**config.mk**
```make
export PLATFORM = ihp-sg13g2
export DESIGN_NAME = fifo_uart_tx
export DESIGN_NICKNAME = d
export VERILOG_FILES = /design/src/rtl/fifo_uart_tx.sv
export SDC_FILE = /design/constraint.sdc
export NUM_CORES = 1
export LEC_CHECK = 0
export BUFFER_PORTS_ARGS = -buffer_cell sg13g2_buf_2
export CAP_MARGIN = 15
export CORE_MARGIN = 20
export CORE_UTILIZATION = 40
export CTS_CLUSTER_DIAMETER = 60
export DETAILED_ROUTE_END_ITERATION = 6
export SLEW_MARGIN = 10
export SYNTH_ARGS = -nofsm -noshare
export SYNTH_HDL_FRONTEND = slang
export SYNTH_SLANG_ARGS = --single-unit
```
**constraint.sdc**
```tcl
create_clock -name clk -period 1.97 [get_ports clk]
set_input_delay 0.0985 -clock clk [delete_from_list [all_inputs] [get_ports clk]]
set_output_delay 0.0985 -clock clk [all_outputs]
set_load 0.02 [all_outputs]
```
**src/rtl/fifo_uart_tx.sv**
```systemverilog
`default_nettype none
// ============================================================================
// Module      : fifo_uart_tx
// Description : Pops bytes from an 8-bit FIFO and sends each one as a
//               start / 8 data (LSB first) / stop serial frame.
// Revision    : 1.0 - initial release
// ============================================================================
module fifo_uart_tx #(
    parameter int CLKS_PER_BIT = 4,
    parameter int DATA_W       = 8
) (
    input  logic              clk,
    input  logic              reset,
    input  logic              tx_enable,
    input  logic              fifo_empty,
    input  logic [DATA_W-1:0] fifo_dout,
    output logic              fifo_rd_en,
    output logic              tx,
    output logic              busy,
    output logic              frame_done
);

    localparam int BAUD_W = (CLKS_PER_BIT > 1) ? $clog2(CLKS_PER_BIT) : 1;
    localparam int BIT_W  = $clog2(DATA_W);

    localparam logic [BAUD_W-1:0] C_BAUD_LAST = BAUD_W'(CLKS_PER_BIT - 1);
    localparam logic [BAUD_W-1:0] C_BAUD_ONE  = BAUD_W'(1);
    localparam logic [BIT_W-1:0]  C_BIT_LAST  = BIT_W'(DATA_W - 1);
    localparam logic [BIT_W-1:0]  C_BIT_ONE   = BIT_W'(1);

    typedef enum logic [2:0] {
        S_IDLE  = 3'd0,
        S_POP   = 3'd1,
        S_LOAD  = 3'd2,
        S_START = 3'd3,
        S_DATA  = 3'd4,
        S_STOP  = 3'd5
    } state_t;

    state_t              state_q, state_d;
    logic [BAUD_W-1:0]   baud_q,  baud_d;
    logic [BIT_W-1:0]    bit_q,   bit_d;
    logic [DATA_W-1:0]   shift_q, shift_d;
    logic                tx_q,    tx_d;

    logic                w_baud_last;

    assign w_baud_last = (baud_q == C_BAUD_LAST);

    always_ff @(posedge clk) begin
        if (reset) begin
            state_q <= S_IDLE;
            baud_q  <= '0;
            bit_q   <= '0;
            shift_q <= '0;
            tx_q    <= 1'b1;
        end else begin
            state_q <= state_d;
            baud_q  <= baud_d;
            bit_q   <= bit_d;
            shift_q <= shift_d;
            tx_q    <= tx_d;
        end
    end

    always_comb begin
        state_d = state_q;
        baud_d  = baud_q;
        bit_d   = bit_q;
        shift_d = shift_q;
        tx_d    = tx_q;

        case (state_q)
            S_IDLE: begin
                tx_d = 1'b1;
                if (tx_enable && !fifo_empty) begin
                    state_d = S_POP;
                end
            end

            // The FIFO presents the popped byte one cycle after rd_en.
            S_POP: begin
                state_d = S_LOAD;
            end

            S_LOAD: begin
                shift_d = fifo_dout;
                tx_d    = 1'b0;
                baud_d  = '0;
                state_d = S_START;
            end

            S_START: begin
                if (w_baud_last) begin
                    tx_d    = shift_q[0];
                    bit_d   = '0;
                    baud_d  = '0;
                    state_d = S_DATA;
                end else begin
                    baud_d  = baud_q + C_BAUD_ONE;
                end
            end

            // tx is loaded one bit ahead so the line changes exactly on the boundary.
            S_DATA: begin
                if (w_baud_last) begin
                    baud_d  = '0;
                    shift_d = shift_q >> 1;
                    bit_d   = bit_q + C_BIT_ONE;
                    if (bit_q == C_BIT_LAST) begin
                        tx_d    = 1'b1;
                        state_d = S_STOP;
                    end else begin
                        tx_d    = shift_q[1];
                    end
                end else begin
                    baud_d  = baud_q + C_BAUD_ONE;
                end
            end

            S_STOP: begin
                tx_d = 1'b1;
                if (w_baud_last) begin
                    baud_d  = '0;
                    state_d = S_IDLE;
                end else begin
                    baud_d  = baud_q + C_BAUD_ONE;
                end
            end

            default: begin
                state_d = S_IDLE;
                baud_d  = '0;
                tx_d    = 1'b1;
            end
        endcase
    end

    assign fifo_rd_en = (state_q == S_POP);
    assign busy       = (state_q != S_IDLE);
    assign frame_done = (state_q == S_STOP) && w_baud_last;
    assign tx         = tx_q;

endmodule
`default_nettype wire

```
==> results.json, run 1 <==
{
  "cp_max_fo": 8,
  "max_cap_viol_count": 0,
  "wl_metal2_um": 2100,
  "fin_nets": 187,
  "grt_use_total_pct": 4.54,
  "start_kind": "register",
  "yosys.area_share.simple_pct": 33.8,
  "dr.first_iter.drc_count": 43,
  "wl_um": 3740,
  "cts-resized-gates": 0,
  "timing.hold.ws_ns": 0.0899,
  "wire_per_inst_um": 21.3,
  "vias": 1055,
  "drv_fanout": 0,
  "max_freq_ghz": 0.745,
  "drive_above_1_share_pct": 16.5,
  "grt_pass1_vias": 1051,
  "final-max-slew-violation-count": 0,
  "path_class": "register to register",
  "hpwl_um": 2770,
  "fillerInstances": 312,
  "initial_core_util_pct": 42.0,
  "cp_data_arrival_time_ns": 1.41,
  "relSlewSlack_pct": 88.6,
  "critPathMaxStageDelay_ns": 0.28,
  "die_w_um": 111,
  "synth_top_area_cell": "dfrbpq_1",
  "cts-hold-fix-buffers": 0,
  "seqCellArea_um2": 833,
  "synth_commonest_cells": "a21oi_1 (17), dfrbpq_1 (17), nand3_1 (17)",
  "clock_tree.buffer_depth": 2,
  "synth.avg_cell_area_um2": 14.9,
  "wl_metal3_um": 1520,
  "cp_data_required_time_ns": 2.04,
  "grt_overflow_total": 0,
  "synth_seq_cells": 17,
  "grt_max_degree": 9,
  "crit_chain": "buf_1, nand2b_2, o21ai_1, buf_1, and4_1, nor3_2",
  "synth_top_area_share_pct": 41.1,
  "io_buffers": 15,
  "cts_buffers": 5,
  "multi_input_area_um2": 1040,
  "cp-end-kind": "register",
  "fin_tns_setup_ns": 0,
  "antenna_found_initial": 0,
  "clk_pin_slew_ns": 0.04,
  "critPathSlowestCell": "o21ai_1",
  "fin_skew_ns": 0.00695,
  "fp-row-count": 18,
  "ys_top_cells_by_area": "dfrbpq_1 (41%), a21oi_1 (7.6%), nand3_1 (7.6%), o21ai_1 (6.3%), nor3_2 (5.6%)",
  "route.detailed.drc": 0,
  "h-tree-depth": 2,
  "cts_tree": "built",
  "synthCells": 136,
  "viasPerCell": 5.99,
  "syn_area_um2": 2030,
  "finalWeightedCongestion": 0.467,
  "fin_crit_sh_pct": 68.1,
  "status": "finished, final reports clean",
  "synth_cell_type_count": 28,
  "ys_seq_area_share_pct": 41.1,
  "dominantRegCellSynth": "dfrbpq_1",
  "first_pass_iters": 4,
  "syn2layout_area_growth_pct": 15.7,
  "chipHeight_um": 111,
  "p_leak_nw": 159,
  "num_io_pins": 16,
  "hp-class": "primary input to register",
  "grt_pass1_wl_um": 6230,
  "cts-root-buf": "buf_4",
  "cts.sinks": 17,
  "taps": 0,
  "synth_warnings": 1,
  "postRouteAntennaNets": 0,
  "wl_metal4_um": 116,
  "setup_viol": 0,
  "synth_mux_area_share_pct": 0.894,
  "vdd_drop_max_uv": 2470,
  "diodes": 0,
  "synth_compound_area_share_pct": 15.9,
  "rsz0062_at_grt": "false",
  "crit_top_cell": "buf_1",
  "post-route-min-period_ns": 1.34,
  "power_density_nw_per_um2": 469,
  "hold_violations": 0,
  "insertion_delay_ns": 0.19,
  "postCtsSetupBuffers": 0,
  "tightest_slew_ns": 0.286,
  "core_region_area_um2": 4830,
  "synth_xor_area_share_pct": 0.716,
  "synth_comb_area_leader": "simple AND/OR/NAND/NOR gates",
  "dieArea_um2": 12400
}
==> logic make-up after synthesis <==
family,after synthesis
AO/OA/AOI/OAI,34
XOR/XNOR,1
buffers and inverters,17
flip-flops,17
multiplexers,1
other,1
AND/OR/NAND/NOR,65
==> per-layer routing <==
layer	global-route usage (%)	share of wire, %	vias to the layer above
Metal5	0	0	-
Metal4	0.118	3.1	0
Metal3	6.60	41	29
Metal2	12.2	56	466
Metal1	-	-	560
==> power breakdown <==
group          switching, W  internal (W)
registers         0.0000361      0.000563
clock network     0.0000849     0.0000977
logic              0.000193      0.000125
==> flip-flops by register name, indices dropped and copies added, names as in the netlist <==
name     flops
baud_q       2
state_q      3
bit_q        3
shift_q      8
tx           1
==> stage by stage <==
| stage | std cells | setup WS (ns) | utilization (%) | total power (W) | instance area, um^2 |
|---|---|---|---|---|---|
| 3_5_place_dp | 168 | 0.643 | 46.7 | 0.000919 | 2260 |
| 5_1_grt | 176 | 0.536 | 48.5 | 0.00117 | 2350 |
| 6_report | 176 | 0.628 | 48.5 | 0.00110 | 2350 |
| 3_3_place_gp | 168 | 0.691 | 46.7 | 0.000916 | 2260 |
| 4_1_cts | 176 | 0.649 | 48.5 | 0.00111 | 2350 |
| 2_1_floorplan | 152 | 1.01 | - | 0.000843 | 2140 |
==> final timing paths <==
path	from	endpoint	slack, ns	depth (start not counted)
worst max-delay path	state_q[2]	shift_q[5]	0.63	6
worst min-delay path	reset	baud_q[1]	0.09	2
worst max register to register	state_q[2]	shift_q[5]	0.63	6
worst min register to register	shift_q[7]	shift_q[7]	0.31	2
==> cell usage in the layout, fill, tap and decap left out <==
cell type / count
and4_1: 7
nand3b_1: 3
nand2b_2: 1
nand3_1: 17
nand2b_1: 4
nor2b_2: 1
or2_1: 1
buf_1: 14
a21o_1: 1
nand4_1: 3
and2_1: 4
buf_2: 15
o21ai_1: 14
a221oi_1: 2
nor3_2: 7
xnor2_1: 1
mux2_1: 1
nand2_1: 3
a21oi_1: 17
dfrbpq_1: 17
nor2b_1: 1
buf_4: 5
inv_1: 7
tiehi: 17
and3_1: 1
nor3_1: 3
nor2_1: 9
==> worst max-delay path: cells and delay by family (launching register included) <==
family | cells | cell delay (ns)
buf+inv | 2 | 0.36
simple gates | 3 | 0.36
compound gates | 1 | 0.28
flops | 1 | 0.23
==> layout make-up <==
| cell class | count | share of cell area (%) |
|---|---|---|
| multi-input cells | 101 | 44.4 |
| clock inverters | 3 | 0.696 |
| tie cells | 17 | 5.26 |
| inverters | 4 | 0.928 |
| clock buffers | 5 | 3.09 |
| flip-flops and latches | 17 | 35.5 |
| repair buffers | 29 | 10.1 |
Note: power is estimated with default switching activity, not from simulation.
==> run 2: changes to the inputs <==
--- a/config.mk
+++ b/config.mk
@@ -5,6 +5,7 @@
 export SDC_FILE = /design/constraint.sdc
 export NUM_CORES = 1
 export LEC_CHECK = 0
+export ABC_AREA = 1
 export BUFFER_PORTS_ARGS = -buffer_cell sg13g2_buf_2
 export CAP_MARGIN = 15
 export CORE_MARGIN = 20
==> constraint.sdc (replaced) <==
create_clock -name clk -period 1.3 [get_ports clk]
set_input_delay 0.065 -clock clk [delete_from_list [all_inputs] [get_ports clk]]
set_output_delay 0.065 -clock clk [all_outputs]
set_load 0.02 [all_outputs]
==> run 2 against run 1 <==
Sequential power increased by 62%. Flip-flop and latch count unchanged. First-iteration DRC count increased by 7.0%. Sequential share of layout area increased by 5.1 points. Clock-buffer cell count unchanged. Combinational power increased by 46%. Core utilization increased by 2.7 points. Worst hold slack got worse by 0.028 ns. Critical path depth increased by 1. Maximum frequency increased by 22%. Routed wire length decreased by 19%. Highest routed layer unchanged.
==> results.json, run 2 <==
{
  "status": "finished, final reports clean",
  "dr.first_iter.drc_count": 46,
  "postCtsSetupBuffers": 0,
  "vdd_drop_max_uv": 3880,
  "grt_max_degree": 9,
  "die_w_um": 107,
  "cp_data_arrival_time_ns": 1.17,
  "grt_pass1_vias": 840,
  "rsz0062_at_grt": "false",
  "synth_comb_area_leader": "simple AND/OR/NAND/NOR gates",
  "wire_per_inst_um": 19.3,
  "drv_fanout": 0,
  "synth_cell_type_count": 24,
  "cp_top_family": "buffers and inverters",
  "max_freq_ghz": 0.909,
  "io_buffers": 15,
  "start_kind": "register",
  "hp-class": "primary input to register",
  "multi_input_area_um2": 807,
  "fillerInstances": 257,
  "synth_top_area_share_pct": 46.8,
  "seqCellArea_um2": 833,
  "antenna_found_initial": 0,
  "synth_mux_area_share_pct": 0,
  "wl_metal4_um": 28,
  "preCtsSetupSlack_ns": 0.228,
  "synth_seq_cells": 17,
  "reg_top3": "shift_q x8, bit_q x3, state_q x3",
  "grt_use_total_pct": 4.22,
  "power_density_nw_per_um2": 798,
  "cts.sinks": 17,
  "critPathMaxStageDelay_ns": 0.25,
  "fin_skew_ns": 0.0106,
  "relSlewSlack_pct": 93.9,
  "hpwl_um": 2400,
  "fin_crit_sh_pct": 84.7,
  "grt_overflow_total": 0,
  "crit_chain": "nor2_2, nand2_2, buf_1, buf_1, nor2b_1, a21oi_1, a21oi_1",
  "final-max-slew-violation-count": 0,
  "post-route-min-period_ns": 1.10,
  "syn_area_um2": 1780,
  "insertion_delay_ns": 0.19,
  "finalWeightedCongestion": 0.483,
  "taps": 0,
  "synth_commonest_cells": "a21oi_1 (19), dfrbpq_1 (17), nor2_1 (11)",
  "cp_max_fo": 8,
  "synthMostInstantiatedCell": "a21oi_1",
  "cts-hold-fix-buffers": 0,
  "wl_um": 3010,
  "synth_xor_area_share_pct": 0,
  "dieArea_um2": 11400,
  "synth_compound_area_share_pct": 17.6,
  "largest_reg_flops": 8,
  "synth_top_area_cell": "dfrbpq_1",
  "yosys.area_share.simple_pct": 27.8,
  "top_register": "shift_q",
  "clock_tree.buffer_depth": 2,
  "cts_tree": "built",
  "diodes": 0,
  "cp_data_required_time_ns": 1.36,
  "tightest_slew_ns": 0.153,
  "clk_pin_slew_ns": 0.06,
  "syn2layout_area_growth_pct": 15.4,
  "p_leak_nw": 125,
  "final_common_cell": "buf_2",
  "max_cap_viol_count": 0,
  "critPathSlowestCell": "dfrbpq_1",
  "cts-resized-gates": 0,
  "grt_pass1_wl_um": 4920,
  "h-tree-depth": 2,
  "route.detailed.drc": 0,
  "synth_warnings": 1,
  "ys_top_cells_by_area": "dfrbpq_1 (47%), a21oi_1 (9.7%), o21ai_1 (5.1%), nor2_1 (4.5%), nor2b_1 (4.1%)",
  "layout_setup_ws_ns": 0.200,
  "synth.avg_cell_area_um2": 15.2,
  "path_class": "register to register",
  "postRouteAntennaNets": 0,
  "wl_metal2_um": 1770,
  "core_region_area_um2": 4010,
  "layout_common_cells": "buf_2 (20), a21oi_1 (19), dfrbpq_1 (17), tiehi (17)",
  "first_pass_iters": 3,
  "drive_above_1_share_pct": 26.9,
  "wl_metal3_um": 1210,
  "critical_path.n_buffers_inverters": 2,
  "fin_nets": 167,
  "synthCells": 117,
  "cts_buffers": 5,
  "fp-row-count": 16,
  "dominantRegCellSynth": "dfrbpq_1",
  "num_io_pins": 16,
  "hold_violations": 0,
  "fin_tns_setup_ns": 0,
  "cts-root-buf": "buf_2",
  "chipHeight_um": 107,
  "cp-end-kind": "register",
  "viasPerCell": 5.07,
  "setup_viol": 0,
  "initial_core_util_pct": 44.4,
  "vias": 791,
  "ys_seq_area_share_pct": 46.8
}
==> run 2: path summary, 6_finish.rpt <==
kind | startpoint | endpoint | slack (ns) | cells past startpoint
worst min-delay path | reset | state_q[2] | 0.06 | 2
worst max register to register | state_q[1] | shift_q[5] | 0.20 | 7
worst max-delay path | state_q[1] | shift_q[5] | 0.20 | 7
worst min register to register | shift_q[7] | shift_q[7] | 0.32 | 2
==> run 2: layer usage <==
layer   share of wire [%]  track usage, %  up-vias
Metal4               0.93               0        0
Metal1                  -               -      456
Metal3                 40            6.00        6
Metal2                 59            11.6      329
Metal5                  0               0        -
==> run 2: stage by stage <==
| step | cell area [um^2] | instances | hold WS [ns] | power [W] | util (%) |
|---|---|---|---|---|---|
| 2_1_floorplan | 1890 | 133 | 0.115 | 0.00134 | - |
| 3_3_place_gp | 1990 | 148 | 0.265 | 0.00143 | 49.7 |
| 3_5_place_dp | 1990 | 148 | 0.271 | 0.00145 | 49.7 |
| 4_1_cts | 2050 | 156 | 0.0524 | 0.00165 | 51.2 |
| 5_1_grt | 2050 | 156 | 0.0389 | 0.00173 | 51.2 |
| 6_report | 2050 | 156 | 0.0622 | 0.00164 | 51.2 |
==> run 2: power by group <==
part / total [W] / switching, W / internal, W
Sequential: 0.000971 / 0.0000746 / 0.000896
Clock: 0.000203 / 0.000120 / 0.0000832
Combinational: 0.000463 / 0.000255 / 0.000208
==> run 2: cell type report <==
type                       count  share of cell area, %
sequential                    17                   40.6
clock buffer                   5                   2.21
timing repair buffer          19                   8.05
multi-input combinational     85                   39.3
tie                           17                   6.01
inverter                      10                   3.01
clock inverter                 3                  0.796
==> run 2: worst reg2reg max path, stage delays in order, from the launching register on <==
cell and delay, ns:
dfrbpq_1 0.25, nor2_2 0.09, nand2_2 0.11, buf_1 0.16, buf_1 0.16, nor2b_1 0.08, a21oi_1 0.04, a21oi_1 0.08
==> run 2: cells by family after synthesis <==
kind of cell	Yosys count
compound gates	33
simple gates	52
flops	17
buf+inv	14
other cells	1
==> run 3: changes to the inputs <==
==> constraint.sdc (replaced) <==
create_clock -name clk -period 0.95 [get_ports clk]
set_input_delay 0.0475 -clock clk [delete_from_list [all_inputs] [get_ports clk]]
set_output_delay 0.0475 -clock clk [all_outputs]
set_load 0.02 [all_outputs]
==> run 3 against run 2 <==
Sequential power rose by 35%. Clock-buffer cell count stayed put. Routed wire length is 10% higher. First-iteration DRC count fell by 11%. Setup slack worse by 0.20 ns. Global-route usage increased by 0.10 points. Non-clock buffer count is 22 higher. Final area grew 13%. Sequential share of layout area fell by 4.4 points. Critical endpoint is now frame_done. Largest cell class unchanged. Largest power group unchanged.
==> results.json, run 3 (same netlist as run 2, synthesis figures left out) <==
{
  "chipHeight_um": 107,
  "final-max-slew-violation-count": 0,
  "min_from": "reset",
  "worstHoldPathCells": 2,
  "die_w_um": 107,
  "fillerInstances": 231,
  "cp_data_arrival_time_ns": 0.90,
  "vdd_drop_max_uv": 5530,
  "crit_chain": "buf_2, nand3b_1, buf_1, nor2_1, buf_2",
  "relSlewSlack_pct": 93.8,
  "cts-hold-fix-buffers": 0,
  "hold_violations": 0,
  "critical_path.n_buffers_inverters": 3,
  "initial_core_util_pct": 44.4,
  "core_region_area_um2": 4010,
  "wire_per_inst_um": 18.6,
  "multi_input_area_um2": 835,
  "max_cap_viol_count": 0,
  "hpwl_um": 2390,
  "io_buffers": 15,
  "largest_reg_flops": 8,
  "max_freq_ghz": 1.06,
  "insertion_delay_ns": 0.20,
  "wl_metal4_um": 27,
  "dr.first_iter.drc_count": 41,
  "setup_viol": 0,
  "layout_common_cells": "buf_2 (21), buf_1 (20), a21oi_1 (18)",
  "critPathSlowestCell": "dfrbpq_2",
  "critPathMaxStageDelay_ns": 0.22,
  "hp-class": "primary input to register",
  "route.detailed.drc": 0,
  "vias": 896,
  "cp_data_required_time_ns": 0.90,
  "clock_tree.buffer_depth": 2,
  "wl_um": 3320,
  "clk_pin_slew_ns": 0.06,
  "cts-root-buf": "buf_2",
  "cts.sinks": 17,
  "cp_max_fo": 4,
  "grt_use_total_pct": 4.33,
  "first_pass_iters": 4,
  "grt_pass1_wl_um": 5160,
  "reg_top3": "shift_q x8, bit_q x3, state_q x3",
  "wl_metal3_um": 1400,
  "fp-row-count": 16,
  "p_leak_nw": 117,
  "finalWeightedCongestion": 0.484,
  "num_io_pins": 16,
  "fin_crit_sh_pct": 99.7,
  "status": "finished, final reports clean",
  "seqCellArea_um2": 840,
  "reg2reg_depth": 8,
  "grt_overflow_total": 0,
  "crit_top_cell": "buf_2",
  "h-tree-depth": 2,
  "antenna_found_initial": 0,
  "rsz0062_at_grt": "true",
  "power.total_w": 0.00249,
  "fin_skew_ns": 0.00774,
  "grt_max_degree": 9,
  "grt_pass1_vias": 921,
  "taps": 0,
  "post-route-min-period_ns": 0.947,
  "path_class": "register to primary output",
  "cp_top_family": "buffers and inverters",
  "hold_end": "state_q[1]",
  "final_common_cell": "buf_2",
  "r2r-end": "shift_q[5]",
  "postRouteAntennaNets": 0,
  "syn2layout_area_growth_pct": 30.7,
  "reg2reg_from": "state_q[1]",
  "drive_above_1_share_pct": 34.3,
  "drv_fanout": 0,
  "cts_buffers": 5,
  "tightest_slew_ns": 0.154,
  "dieArea_um2": 11400,
  "fin_nets": 189,
  "timing.hold.ws_ns": 0.0333,
  "cts_tree": "built",
  "viasPerCell": 5.03,
  "wl_metal2_um": 1890,
  "top_register": "shift_q",
  "cp-end-kind": "primary output",
  "power_density_nw_per_um2": 1070,
  "start_kind": "register",
  "diodes": 0,
  "ff2ff_setup_slack_ns": 0.01
}
==> run 3: worst max path at each step <==
| stage | from | end | slack [ns] | depth (start not counted) |
|---|---|---|---|---|
| 6_report | state_q[0] | frame_done | 0.003 | 5 |
| 5_1_grt | state_q[1] | shift_q[4] | -0.08 | 8 |
| 4_1_cts | state_q[1] | shift_q[5] | 0.009 | 7 |
| 3_5_place_dp | state_q[1] | shift_q[5] | -0.04 | 7 |
| 3_3_place_gp | state_q[1] | shift_q[3] | 0.01 | 7 |
| 2_1_floorplan | state_q[1] | state_q[1] | 0.04 | 7 |
==> run 3: area by class of cell <==
class                   instances  share of cell area [%]
flip-flops and latches         17                    36.1
tie cells                      17                    5.31
clock buffers                   5                    1.95
multi-input cells              85                    35.9
inverters                      10                    2.81
repair buffers                 41                    17.2
clock inverters                 3                   0.703
==> run 3: through the flow <==
step | std cells | area (um^2) | util, % | setup WS (ns) | setup TNS [ns]
2_1_floorplan | 133 | 1890 | - | 0.0427 | 0
3_3_place_gp | 156 | 2080 | 51.9 | 0.0121 | 0
3_5_place_dp | 156 | 2080 | 51.9 | -0.0434 | -0.156
4_1_cts | 164 | 2160 | 53.8 | 0.00901 | 0
5_1_grt | 178 | 2320 | 58.0 | -0.0793 | -0.646
6_report | 178 | 2320 | 58.0 | 0.00295 | 0
==> run 3: timing repair <==
item / in CTS / in global routing
pin swaps: 0 / 4
setup buffers: 0 / 14
setup endpoints to repair: 8 / 15
endpoints found under the hold margin: 0 / 0
gates resized for setup: 6 / 13
==> run 3: power breakdown <==
group          switching, W  total (W)  internal, W
sequential        0.0000817    0.00131      0.00123
clock              0.000177   0.000291     0.000114
combinational      0.000437   0.000881     0.000443
total              0.000696    0.00249      0.00179
==> run 3: per-layer routing <==
layer / vias to the layer above / share of wire [%] / global-route usage, %
Metal3: 6 / 42 / 6.82
Metal1: 503 / - / -
Metal2: 387 / 57 / 11.0
Metal4: 0 / 0.81 / 0
Metal5: - / 0 / 0
==> run 3: worst reg2reg max path, delay by kind of cell, from the launching register on <==
kind                   cells  stage delay (ns)
buffers and inverters      2             0.12
and+or+nand+nor            4             0.35
DFF                        1             0.21
AOI/OAI and AO/OA          2             0.13
